===== config.mk =====
export PLATFORM = ihp-sg13g2
export DESIGN_NAME = calc_result_display
export DESIGN_NICKNAME = d
export VERILOG_FILES = /design/src/rtl/calc_result_display.sv
export SDC_FILE = /design/constraint.sdc
export NUM_CORES = 1
export LEC_CHECK = 0
export ABC_AREA = 1
export ABC_CLOCK_PERIOD_IN_PS = 2600
export BUFFER_PORTS_ARGS = -buffer_cell sg13g2_buf_4
export CAP_MARGIN = 20
export CORE_MARGIN = 22
export CORE_UTILIZATION = 53
export CTS_CLUSTER_DIAMETER = 50
export DETAILED_ROUTE_END_ITERATION = 7
export HOLD_SLACK_MARGIN = 0.12
export PLACE_DENSITY = 0.75
export SYNTH_ARGS = -nofsm -noshare
export SYNTH_HDL_FRONTEND = slang
export SYNTH_SLANG_ARGS = --single-unit

===== constraint.sdc =====
create_clock -name CLK -period 2.6 [get_ports CLK]
set_input_delay 0.39 -clock CLK [delete_from_list [all_inputs] [get_ports CLK]]
set_output_delay 0.39 -clock CLK [all_outputs]
set_load 0.1 [all_outputs]

===== src/rtl/calc_result_display.sv =====
// Result display back-end: captures an arithmetic result, converts the 12-bit
// magnitude to BCD by sequential double-dabble, and scans a 4-digit 7-seg display.
module calc_result_display #(
    parameter int SCAN_DIV = 50000,
    parameter bit BLANK_LZ = 1'b1
) (
    input  logic        CLK,
    input  logic        RSTN,
    input  logic        load,
    input  logic [1:0]  ope,
    input  logic [15:0] acc_status,
    output logic        busy,
    output logic [3:0]  an_n,
    output logic [6:0]  seg_n,
    output logic        led_neg,
    output logic        led_err,
    output logic [3:0]  led_rem
);
    localparam int CW = (SCAN_DIV > 2) ? $clog2(SCAN_DIV) : 1;

    // Internal digit codes: 0-9 numeric, plus letters and blank
    localparam logic [3:0] D_R   = 4'hA;
    localparam logic [3:0] D_E   = 4'hE;
    localparam logic [3:0] D_BLK = 4'hF;

    typedef enum logic [1:0] {IDLE, START, CONV, DONE} state_t;

    state_t          state, state_nx;
    logic [11:0]     mag;
    logic            neg_q, err_q;
    logic [3:0]      rem_q;
    logic [27:0]     sreg, adj;
    logic [3:0]      iter;
    logic [3:0][3:0] dig, dig_nx;
    logic [CW-1:0]   scan_cnt;
    logic [1:0]      idx;
    logic [15:0]     bcd;
    logic            cap_err;

    always_comb begin
        state_nx = state;
        case (state)
            IDLE:    if (load) state_nx = START;
            START:   state_nx = CONV;
            CONV:    if (iter == 4'd11) state_nx = DONE;
            DONE:    state_nx = IDLE;
            default: state_nx = IDLE;
        endcase
    end

    assign busy    = (state == CONV) || (state == DONE);
    assign cap_err = (ope == 2'b11) && (acc_status == 16'h0001);

    // One double-dabble step: add 3 to any BCD nibble >= 5 before the shift
    always_comb begin
        adj = sreg;
        for (int i = 0; i < 4; i++)
            if (sreg[12+4*i +: 4] >= 4'd5)
                adj[12+4*i +: 4] = sreg[12+4*i +: 4] + 4'd3;
    end

    assign bcd = sreg[27:12];

    always_comb begin
        dig_nx = bcd;
        if (BLANK_LZ && bcd[15:12] == 4'd0) begin
            dig_nx[3] = D_BLK;
            if (bcd[11:8] == 4'd0) begin
                dig_nx[2] = D_BLK;
                if (bcd[7:4] == 4'd0) dig_nx[1] = D_BLK;
            end
        end
        if (err_q) dig_nx = {D_E, D_R, D_R, D_BLK};
    end

    always_ff @(posedge CLK or negedge RSTN) begin
        if (!RSTN) begin
            state   <= IDLE;
            mag     <= '0;
            neg_q   <= 1'b0;
            err_q   <= 1'b0;
            rem_q   <= '0;
            sreg    <= '0;
            iter    <= '0;
            dig     <= {D_BLK, D_BLK, D_BLK, 4'd0};
            led_neg <= 1'b0;
            led_err <= 1'b0;
            led_rem <= '0;
        end else begin
            state <= state_nx;
            case (state)
                IDLE: if (load) begin
                    mag   <= acc_status[15:4];
                    neg_q <= (ope == 2'b01) && (acc_status[3:0] == 4'h1);
                    err_q <= cap_err;
                    rem_q <= (ope == 2'b11 && !cap_err) ? acc_status[3:0] : 4'h0;
                end
                START: begin
                    sreg <= {16'h0000, mag};
                    iter <= '0;
                end
                CONV: begin
                    sreg <= {adj[26:0], 1'b0};
                    iter <= iter + 4'd1;
                end
                DONE: begin
                    dig     <= dig_nx;
                    led_neg <= neg_q;
                    led_err <= err_q;
                    led_rem <= rem_q;
                end
                default: ;
            endcase
        end
    end

    // Digit scan keeps running regardless of conversion state
    always_ff @(posedge CLK or negedge RSTN) begin
        if (!RSTN) begin
            scan_cnt <= '0;
            idx      <= '0;
        end else if (scan_cnt == CW'(SCAN_DIV - 1)) begin
            scan_cnt <= '0;
            idx      <= idx + 2'd1;
        end else begin
            scan_cnt <= scan_cnt + 1'b1;
        end
    end

    assign an_n = ~(4'b0001 << idx);

    always_comb begin
        case (dig[idx])
            4'd0:    seg_n = 7'b1000000;
            4'd1:    seg_n = 7'b1111001;
            4'd2:    seg_n = 7'b0100100;
            4'd3:    seg_n = 7'b0110000;
            4'd4:    seg_n = 7'b0011001;
            4'd5:    seg_n = 7'b0010010;
            4'd6:    seg_n = 7'b0000010;
            4'd7:    seg_n = 7'b1111000;
            4'd8:    seg_n = 7'b0000000;
            4'd9:    seg_n = 7'b0010000;
            D_E:     seg_n = 7'b0000110;
            D_R:     seg_n = 7'b0101111;
            default: seg_n = 7'b1111111;
        endcase
    end
endmodule


======== Word-level counts from Yosys, hierarchy flattened ========
Memories as Yosys holds them, arrays and structs flattened.
Cells that the tools add are included.
cells by class
  reductions and logical operators ........ 12
  bitwise gates (word level) .............. 1
  magnitude comparators ................... 5
  $add $sub $neg .......................... 7
  shift-type cells ........................ 1
  muxes and demuxes ....................... 17
  equal/unequal tests ..................... 11
operators with widths
  kind                                                 count
  case mux 28 bit (2 select lines)                     1
  2-to-1 mux 16 bit                                    2
  2-to-1 mux 4 bit                                     6
  adder 16 x 1 -> 16 bit, second input constant        1
  == test 16 x 1 -> 1 bit, second input constant       1
  == test 16 bit, second input constant                1
  >= comparator 4 x 3 -> 1 bit, second input constant  4
  adder 4 x 2 -> 4 bit, second input constant          3
  logical NOT 4 bit                                    3
  2-to-1 mux 12 bit                                    1
  binary-select mux 4 bit (select 2 bit)               1
  2-to-1 mux 8 bit                                     1
  case mux 2 bit (4 select lines)                      1
  case mux 4 bit (2 select lines)                      1
  == test 2 bit, second input constant                 3
  adder 4 x 1 -> 4 bit, second input constant          1
  == test 2 x 1 -> 1 bit, second input constant        2
  == test 4 x 1 -> 1 bit, second input constant        1
  == test 4 bit, second input constant                 1
  2-to-1 mux 2 bit                                     2
  != test 2 bit, second input constant                 2
  NOT 4 bit                                            1
  AND reduction 2 bit                                  2
  left shift 1 x 2 -> 4 bit, first input constant      1
  9 further kinds                                      11
word-level totals
  word-level logic and storage cells ...... 71
  memory bits (read-only) ................. 112
  input port bits ......................... 21
  flip-flop bits (word level) ............. 92
  output and inout port bits .............. 18
  memories ................................ 1
memories
  memory           depth  width  read ports  clocked after memory_dff  wr ports  line  RTL
  (no name shown)  16     7      1           0                         0         133   case (dig[idx])

======== Logic depth before layout (Yosys ltp) ========
Gate-level depths: netlist of the first run.
  word-level depth ........................ 5
  mapped depth ............................ 9
  mapped depth without buffers ............ 9

======== Worst setup path after synthesis of the first run ========
OpenSTA, ideal clock, no wires.
  path type ............................... register to output
  start ................................... reg idx[1]
  end ..................................... out seg_n[3]
  stages on the path, launching flop included .. 10
  arrival time ............................ 2,387 ps
  data required time ...................... 2,210 ps
  path buffers ............................ 0
  path slack .............................. -177 ps
  cell sequence ........................... dfrbpq_1 -> nand2_1 -> inv_1 -> a22oi_1 -> and3_1 -> inv_1 -> nor2_1 -> nor2_1 -> nand3_1 -> nand3_1
on the way
  cells in the longest elaborated chain, start to end .. 3
RTL lines
  element                                 line  RTL
  start, declared                         36    logic [1:0] idx;
  start signal, assigned                  124   idx <= idx + 2'd1;
  binary-select mux 4 bit (select 2 bit)  133
  2-to-1 mux 4 bit (not written as such)  133
  memory (16 x 7 bit)                     --
  end, declared                           14    output logic [6:0] seg_n,
No other way between the ends. The select of a mux whose other input is x is not followed.

======== Worst setup path after layout of the first run ========
  start ................................... reg idx[0]
  end ..................................... out seg_n[3]
The elaborated chain is that of the path after synthesis.

==> results of run 1 <==
[power by group]
| part | total (mW) | switching, mW | internal (mW) |
|---|---|---|---|
| clock | 0.802 | 0.333 | 0.469 |
| sequential | 2.75 | 0.158 | 2.60 |
| combinational | 1.69 | 1.17 | 0.515 |
| total | 5.24 | 1.66 | 3.58 |
[stage by stage]
| step | area, um2 | setup slack, ps | util (%) |
|---|---|---|---|
| 3_3_place_gp | 8315 | 1016 | 59.37 |
| 6_report | 8729 | 532.5 | 62.33 |
| 2_1_floorplan | 7626 | 156.6 | - |
| 4_1_cts | 8729 | 534.7 | 62.33 |
| 3_5_place_dp | 8315 | 905.3 | 59.37 |
| 5_1_grt | 8729 | 358.0 | 62.33 |
[worst max-delay path, stage by stage, from the launching register on]
cell and delay, ps:
dfrbpq_1 190, inv_1 70, nor2_1 100, a22oi_1 110, and3_1 140, inv_1 80
nor2_1 130, inv_1 70, o21ai_1 160, nand3_1 120, buf_4 160
[layer usage]
metal	wire length, um	share of wire (%)
Metal5	0	0
Metal4	372	3.1
Metal3	5240	44
Metal2	6394	53
[state kept, by name, summed over array words and instances (netlist names), 2 cells and up]
| signal | count |
|---|---|
| dig | 16 |
| idx | 2 |
| iter | 4 |
| led_rem | 4 |
| mag | 12 |
| rem_q | 4 |
| scan_cnt | 16 |
| sreg | 28 |
| state | 2 |
[final cells by class]
type / count / area (um2)
clock inverters: 4 / 21.77
clock buffers: 17 / 391.9
inverters: 89 / 484.4
repair buffers: 68 / 769.3
fillers: 691 / 5276
flip-flops and latches: 92 / 4507
multi-input cells: 270 / 2555
[synth_stat cells]
cell type / count
a21o_1: 3
a21oi_1: 11
a22oi_1: 29
and2_1: 3
and3_1: 3
buf_1: 11
dfrbpq_1: 92
inv_1: 89
mux2_1: 9
nand2_1: 57
nand2_2: 2
nand2b_2: 1
nand3_1: 21
nand3b_1: 1
nand4_1: 7
nor2_1: 33
nor2b_1: 4
nor2b_2: 1
nor3_1: 5
nor3_2: 3
nor4_1: 5
o21ai_1: 63
xnor2_1: 6
xor2_1: 3
[kinds of logic (layout without fill, tap and decap cells)]
group,Yosys count,in the layout,synth area share (%)
AOI/OAI and AO/OA,106,106,13.44
muxes,9,9,2.143
xor gates and xnor gates,9,9,1.714
and+or+nand+nor,146,146,16.17
DFF,92,92,59.14
buffers and inverters,100,178,7.404
[worst max-delay path by stage]
| stage | start | to | slack (ps) |
|---|---|---|---|
| 5_1_grt | idx[0] | seg_n[3] | 360 |
| 2_1_floorplan | idx[1] | seg_n[3] | 160 |
| 3_5_place_dp | idx[1] | seg_n[3] | 910 |
| 6_report | idx[0] | seg_n[3] | 530 |
| 4_1_cts | idx[1] | seg_n[3] | 530 |
| 3_3_place_gp | idx[0] | seg_n[3] | 1020 |
==> flow_summary.toml, run 1 <==
[placement]
place_congestion = 0.5116
port_buffers = 38
dp_hpwl_um = 9392
placedCellCount = 519

[layout]
final_cell_mix = "inv_1, dfrbpq_1, o21ai_1, nand2_1, buf_4"
fin_nets = 559
final_cells = 540
layout_commonest_cell = "inv_1"
antenna_cells = 0
drive_gt1_share_pct = 11.67
synthToLayoutAreaGrowth_pct = 14.52

[power]
power_density_nw_per_um2 = 600.7
ir_worst_vdd_mv = 10.52
power.total_mw = 5.243
p_leak_nw = 383.2

[global_routing]
grt_pass1_wl_um = 19890
grt-ovfl-total = 0
grt_usage_pct = 6.437
grtUsagemetal4_pct = 0
grt_busiest_layer = "Metal2"
use_metal3_pct = 9.907
gr-usage-metal2_pct = 16.65
antenna_found_initial = 0
first_global_vias = 3352
grt_start_max_net_pins = 17

[yosys]
synth_fp_nets = 483
synth_top_cells_by_area = "dfrbpq_1, o21ai_1, inv_1"
synth-seq-cells = 92
yosysTopAreaCellShare_pct = 59.14
ys_seq_area_share_pct = 59.14
avgSynthCellArea_um2 = 16.50
synthesis.area_um2 = 7622
ys_warn_count = 1
synthCells = 462
yosys.area.top_type = "dfrbpq_1"
synth_cell_types = 24

[floorplanning]
chipHeight_um = 163.9
coreArea_um2 = 14010
fp.dieArea_um2 = 26870
num_rows = 31
die_x_um = 163.9
start_util_pct = 54.42
taps = 0
ios = 39

[hold_path]
hold_class = "input port to flop"
worstHoldPathCells = 3
hold_start = "acc_status[3]"
hold_end = "rem_q[3]"

[timing]
hold_viol = 0
finalCritPeriodShare_pct = 79.52
max_slew_margin_pct = 85.57
fanout_violations = 1
skew_ps = 6.561
max_clock_freq_mhz = 483.7
rsz0062_at_grt = "no"
holdWs_ps = 216.1
tns_ps = 0
min_period_ps = 2068
setup_viol = 0
worst_slew_pin_slew_ps = 361.8
final_max_slew_viol_count = 0

[clocking]
cts-root-buf = "buf_4"
holdBufCountCts = 0
htree_levels = 4
clkLatencyLatePin_ps = 340
clk_pin_slew_ps = 30
cts_max_path_buffers = 2
post_cts.repair.setup_buffers = 0
clkSinkCount = 92
cts_resized = 0
cts_tree = "done"
cts_made_buffers = 17

[worst_setup_path]
rr_worst_depth = 9
path_class = "flop to output port"
r2r_end = "scan_cnt[15]"
end_kind = "output port"
regToRegStartpoint = "scan_cnt[0]"
cp-start-kind = "flop"
cp_max_fo = 5
critical_path_arrival_ps = 1680
worstPathRequired_ps = 2210
reg2reg_slack_ps = 930

[drt]
drt_first_pass_iters = 4
post-route-drc-count = 0
wl_per_cell_um = 22.24
routed_wl_um = 12010
drt_iter0_markers = 186
via_per_inst = 6.107
vias = 3298
antenna_left = 0

[job]
cap_violations = 0

[status]
violations = "fanout limit"
status = "finished with violations"
(Power assumes the default switching activity.)
==> run 2, diff against run 1 <==
--- a/config.mk
+++ b/config.mk
@@ -6,7 +6,7 @@
 export NUM_CORES = 1
 export LEC_CHECK = 0
 export ABC_AREA = 1
-export ABC_CLOCK_PERIOD_IN_PS = 2600
+export ABC_CLOCK_PERIOD_IN_PS = 2009
 export BUFFER_PORTS_ARGS = -buffer_cell sg13g2_buf_4
 export CAP_MARGIN = 20
 export CORE_MARGIN = 22
==> constraint.sdc (replaced) <==
create_clock -name CLK -period 2.01 [get_ports CLK]
set_input_delay 0.3015 -clock CLK [delete_from_list [all_inputs] [get_ports CLK]]
set_output_delay 0.3015 -clock CLK [all_outputs]
set_load 0.1 [all_outputs]
==> flow_summary.toml, run 2 (synthesis results as in run 1) <==
[timing]
finalCritPeriodShare_pct = 91.82
tns_ps = 0
min_period_ps = 1846
max_slew_margin_pct = 87.95
rsz0062_at_grt = "no"
skew_ps = 2.539
final_max_slew_viol_count = 0
hold_viol = 0
max_clock_freq_mhz = 541.8
setup_viol = 0
fanout_violations = 1
worst_slew_pin_slew_ps = 302.2

[drt]
routed_wl_um = 12380
metal2_length_um = 6693
via_per_inst = 5.995
antenna_left = 0
wl_per_cell_um = 22.47
post-route-drc-count = 0
drt_first_pass_iters = 4
vias = 3303
wl_metal4_um = 500
wl_metal3_um = 5189
drt_iter0_markers = 182

[layout]
seq_area_um2 = 4511
final_cells = 551
multi_input_area_um2 = 2584
final_cell_mix = "dfrbpq_1, inv_1, o21ai_1, nand2_1, buf_4"
antenna_cells = 0
drive_gt1_share_pct = 13.97
layout_commonest_cell = "dfrbpq_1"
final_area_um2 = 8921
fin_nets = 570
synthToLayoutAreaGrowth_pct = 17.04
largest_register = "sreg"
fillers = 683
largest_register_ffs = 28
top_regs = "sreg: 28 flops, dig: 16 flops, scan_cnt: 16 flops"

[placement]
placedCellCount = 523
placed_cell_area_um2 = 8363
place_congestion = 0.5166
port_buffers = 38
dp_hpwl_um = 9521

[clocking]
clkSinkCount = 92
cts_max_path_buffers = 2
cts_made_buffers = 17
htree_levels = 4
cts_tree = "done"
clk_pin_slew_ps = 40
clkLatencyLatePin_ps = 340
cts-root-buf = "buf_4"

[floorplanning]
start_util_pct = 54.42
fp.dieArea_um2 = 26870
die_x_um = 163.9
taps = 0
coreArea_um2 = 14010
num_rows = 31
chipHeight_um = 163.9
ios = 39

[worst_setup_path]
endpoint = "seg_n[3]"
rr_worst_depth = 9
cp_max_fo = 5
critical_path.startpoint = "idx[0]"
critical_path_arrival_ps = 1540
path_class = "flop to output port"
worstPathRequired_ps = 1710
r2r_end = "scan_cnt[15]"
cp-start-kind = "flop"
regToRegStartpoint = "scan_cnt[0]"
end_kind = "output port"
reg2reg_slack_ps = 350

[global_routing]
grt_usage_pct = 6.575
first_global_vias = 3335
antenna_found_initial = 0
grt_pass1_wl_um = 20020
grt-ovfl-total = 0
grt_start_max_net_pins = 17

[power]
p_leak_nw = 375.2
power_density_nw_per_um2 = 767.4
ir_worst_vdd_mv = 14.05

[job]
cap_violations = 0

[status]
violations = "fanout limit"
status = "finished with violations"

[hold_path]
worstHoldPathCells = 2
hold_class = "input port to flop"
-- run 2: changes by cell type in the layout (fill, tap and decap cells not counted), moves of 4 or more --
| cell | change |
|---|---|
| nor2_1 | -7 |
| buf_1 | +4 |
| dlygate4sd3_1 | +7 |
| nor2_2 | +7 |
| inv_1 | -4 |
| inv_2 | +4 |
-- run 2: worst max-delay path, cell delays in order, from the launching register on --
cell and delay [ps]:
dfrbpq_2 210, inv_2 60, nor2_2 60, a22oi_1 80, and3_1 150, inv_2 60
nor2_2 70, inv_1 50, o21ai_1 160, nand3_1 150, buf_8 140
-- run 2: power by group --
part | internal [mW] | switching (mW)
sequential | 3.36 | 0.208
clock | 0.607 | 0.434
combinational | 0.698 | 1.54
total | 4.66 | 2.18
-- run 2: final cells by class --
cell class,count,area share [%]
clock buffer,17,4.393
clock inverter,4,0.2441
inverter,89,5.511
multi-input combinational,270,28.96
sequential,92,50.56
timing repair buffer,79,10.33
-- run 2: through the flow --
step / hold WS, ps / utilization (%) / worst slack, ps / total power [mW]
2_1_floorplan: 257.8 / - / 9.964 / 5.152
3_3_place_gp: 267.9 / 59.71 / 477.6 / 5.731
3_5_place_dp: 275.1 / 59.71 / 357.3 / 5.799
4_1_cts: 120.1 / 62.81 / 14.45 / 6.840
5_1_grt: 120.7 / 63.70 / 27.98 / 7.174
6_report: 152.2 / 63.70 / 164.5 / 6.847
-- run 2: metal layers --
metal   GRT usage, %  share of wire [%]
Metal4             0                4.0
Metal3         9.828                 42
Metal5             0                  0
Metal2         17.39                 54
-- run 2: what timing repair did --
item | 4_1_cts | 5_1_grt
setup buffers | 0 | 0
hold endpoints to repair | 1 | 6
cloned | 0 | 0
gates resized for setup | 1 | 7
pin swaps | 0 | 2
endpoints found under the setup margin | 2 | 6
hold buffers | 1 | 6
-- run 2: worst min-delay path by stage --
stage / startpoint / endpoint / slack (ps)
after floorplan: scan_cnt[0] / scan_cnt[0] / 260
after global placement: scan_cnt[0] / scan_cnt[0] / 270
after detailed placement: scan_cnt[7] / scan_cnt[7] / 280
after CTS: ope[0] / neg_q / 120
after global routing: acc_status[5] / mag[1] / 120
final: acc_status[14] / mag[10] / 150
==> run 3, diff against run 2 <==
--- a/config.mk
+++ b/config.mk
@@ -9,12 +9,14 @@
 export ABC_CLOCK_PERIOD_IN_PS = 2009
 export BUFFER_PORTS_ARGS = -buffer_cell sg13g2_buf_4
 export CAP_MARGIN = 20
-export CORE_MARGIN = 22
-export CORE_UTILIZATION = 53
+export CELL_PAD_IN_SITES_DETAIL_PLACEMENT = 0
+export CELL_PAD_IN_SITES_GLOBAL_PLACEMENT = 2
+export CORE_MARGIN = 20
+export CORE_UTILIZATION = 39
 export CTS_CLUSTER_DIAMETER = 50
 export DETAILED_ROUTE_END_ITERATION = 7
 export HOLD_SLACK_MARGIN = 0.12
-export PLACE_DENSITY = 0.75
+export PLACE_DENSITY_LB_ADDON = 0.1
 export SYNTH_ARGS = -nofsm -noshare
 export SYNTH_HDL_FRONTEND = slang
 export SYNTH_SLANG_ARGS = --single-unit
==> flow_summary.toml, run 3 (synthesis results as in run 1) <==
[layout]
largest_register_ffs = 28
drive_gt1_share_pct = 13.72
fin_nets = 562
final_cell_mix = "dfrbpq_1, inv_1, o21ai_1, nand2_1, buf_1"
post-route-util_pct = 48.74
largest_register = "sreg"
layout_commonest_cell = "dfrbpq_1"
antenna_cells = 0
top_regs = "sreg: 28 flops, dig: 16 flops, scan_cnt: 16 flops"
synthToLayoutAreaGrowth_pct = 21.11

[floorplanning]
coreArea_um2 = 18940
ios = 39
start_util_pct = 40.24
num_rows = 36
fp.dieArea_um2 = 32330
chipHeight_um = 179.8
die_x_um = 179.8
taps = 0

[drt]
wl_metal4_um = 123
wl_metal3_um = 5848
vias = 3196
via_per_inst = 5.769
post-route-drc-count = 0
drt_iter0_markers = 113
drt_first_pass_iters = 4
wl_per_cell_um = 22.74
routed_wl_um = 12600
antenna_left = 0
metal2_length_um = 6626

[job]
cap_violations = 0

[worst_setup_path]
cp_max_fo = 5
critical_path_arrival_ps = 1550
cp-start-kind = "flop"
path_class = "flop to output port"
end_kind = "output port"
worstPathRequired_ps = 1710

[placement]
place_congestion = 0.4991
port_buffers = 38
dp_hpwl_um = 9754

[power]
pwr-share-seq_pct = 46.7
p_leak_nw = 667.6
ir_worst_vdd_mv = 38.60
switching_share_pct = 30.33
power.net_switching_mw = 2.311
clockPowerShare_pct = 23.9
power_density_nw_per_um2 = 825.4
pwr-share-comb_pct = 29.3
intPower_mw = 5.308

[clocking]
clkSinkCount = 92
cts_tree = "done"
cts-root-buf = "buf_8"
clk_pin_slew_ps = 30
clkLatencyLatePin_ps = 300
htree_levels = 4
cts_made_buffers = 17
cts_max_path_buffers = 2

[global_routing]
grt_usage_pct = 5.671
grt-ovfl-total = 0
grt_start_max_net_pins = 17
first_global_vias = 3385
antenna_found_initial = 0
grt_pass1_wl_um = 20680

[timing]
holdWs_ps = 171.4
fanout_violations = 1
hold_viol = 0
min_period_ps = 1850
finalCritPeriodShare_pct = 92.04
setup_viol = 0
worst_slew_pin_slew_ps = 352.1
tns_ps = 0
max_slew_margin_pct = 85.96
rsz0062_at_grt = "yes"
skew_ps = 6.896
final_max_slew_viol_count = 0
max_clock_freq_mhz = 540.5

[status]
violations = "fanout limit"
status = "finished with violations"

[hold_path]
hold_class = "input port to flop"
## run 3: cell count changes in the layout (fill, tap and decap cells not counted), moves of 2 or more
cell / before / now
buf_1: 34 / 41
nor2_2: 8 / 6
dlygate4sd3_1: 7 / 0
buf_8: 17 / 2
buf_16: 0 / 16
buf_2: 0 / 3
nor2_1: 25 / 27
## run 3: final timing paths
check	cells after the start	startpoint	endpoint	slack, ps
setup reg to reg	9	scan_cnt[0]	scan_cnt[15]	490
max in group asynchronous	4	RSTN	dig[10]	1250
hold reg to reg	1	scan_cnt[0]	scan_cnt[0]	280
setup / recovery	10	idx[0]	seg_n[3]	160
min in group asynchronous	1	RSTN	iter[0]	210
hold / removal	3	acc_status[1]	rem_q[1]	170
## run 3: timing repair
action / 4_1_cts / 5_1_grt
setup endpoints to repair: 0 / 6
hold endpoints to repair: 0 / 0
hold buffers: 0 / 0
setup buffers: 0 / 0
gates resized for setup: 0 / 4
## run 3: area by class of cell
type / count / area [um2]
fillers: 1083 / 9711
flip-flops and latches: 92 / 4509
multi-input cells: 270 / 2576
clock buffers: 28 / 829.2
repair buffers: 71 / 805.6
inverters: 89 / 489.9
clock inverters: 4 / 21.77
## run 3: critical path: stages (launching register included)
cell      delay, ps
dfrbpq_1        210
inv_1            90
nor2_2           90
a22oi_1          90
and2_1          140
inv_1            90
nor2_1          110
nor2_2           70
o21ai_1          80
nand3_1         140
buf_8           140
## run 3: power groups by stage
stage	sequential [mW]	combinational [mW]	clock, mW
after floorplan	3.74	1.42	0
after global routing	3.61	2.48	1.93
after global placement	3.59	2.22	0
after detailed placement	3.59	2.23	0
after CTS	3.57	2.24	1.86
final	3.56	2.23	1.82
## run 3: per-layer routing
layer / up-vias / GRT usage [%] / share of wire (%)
Metal5: - / 0 / 0
Metal2: 1408 / 13.56 / 53
Metal4: 0 / 0 / 0.98
Metal3: 19 / 9.548 / 46
Metal1: 1769 / - / -
## run 3: through the flow
stage	std cells	setup slack, ps	power (mW)	area, um2
finish	554	160.0	7.620	9232
global route	554	-19.47	8.023	9232
floorplan	462	9.964	5.152	7644
CTS	554	45.00	7.676	9212
detailed placement	522	370.2	5.825	8361
global placement	522	411.6	5.812	8361
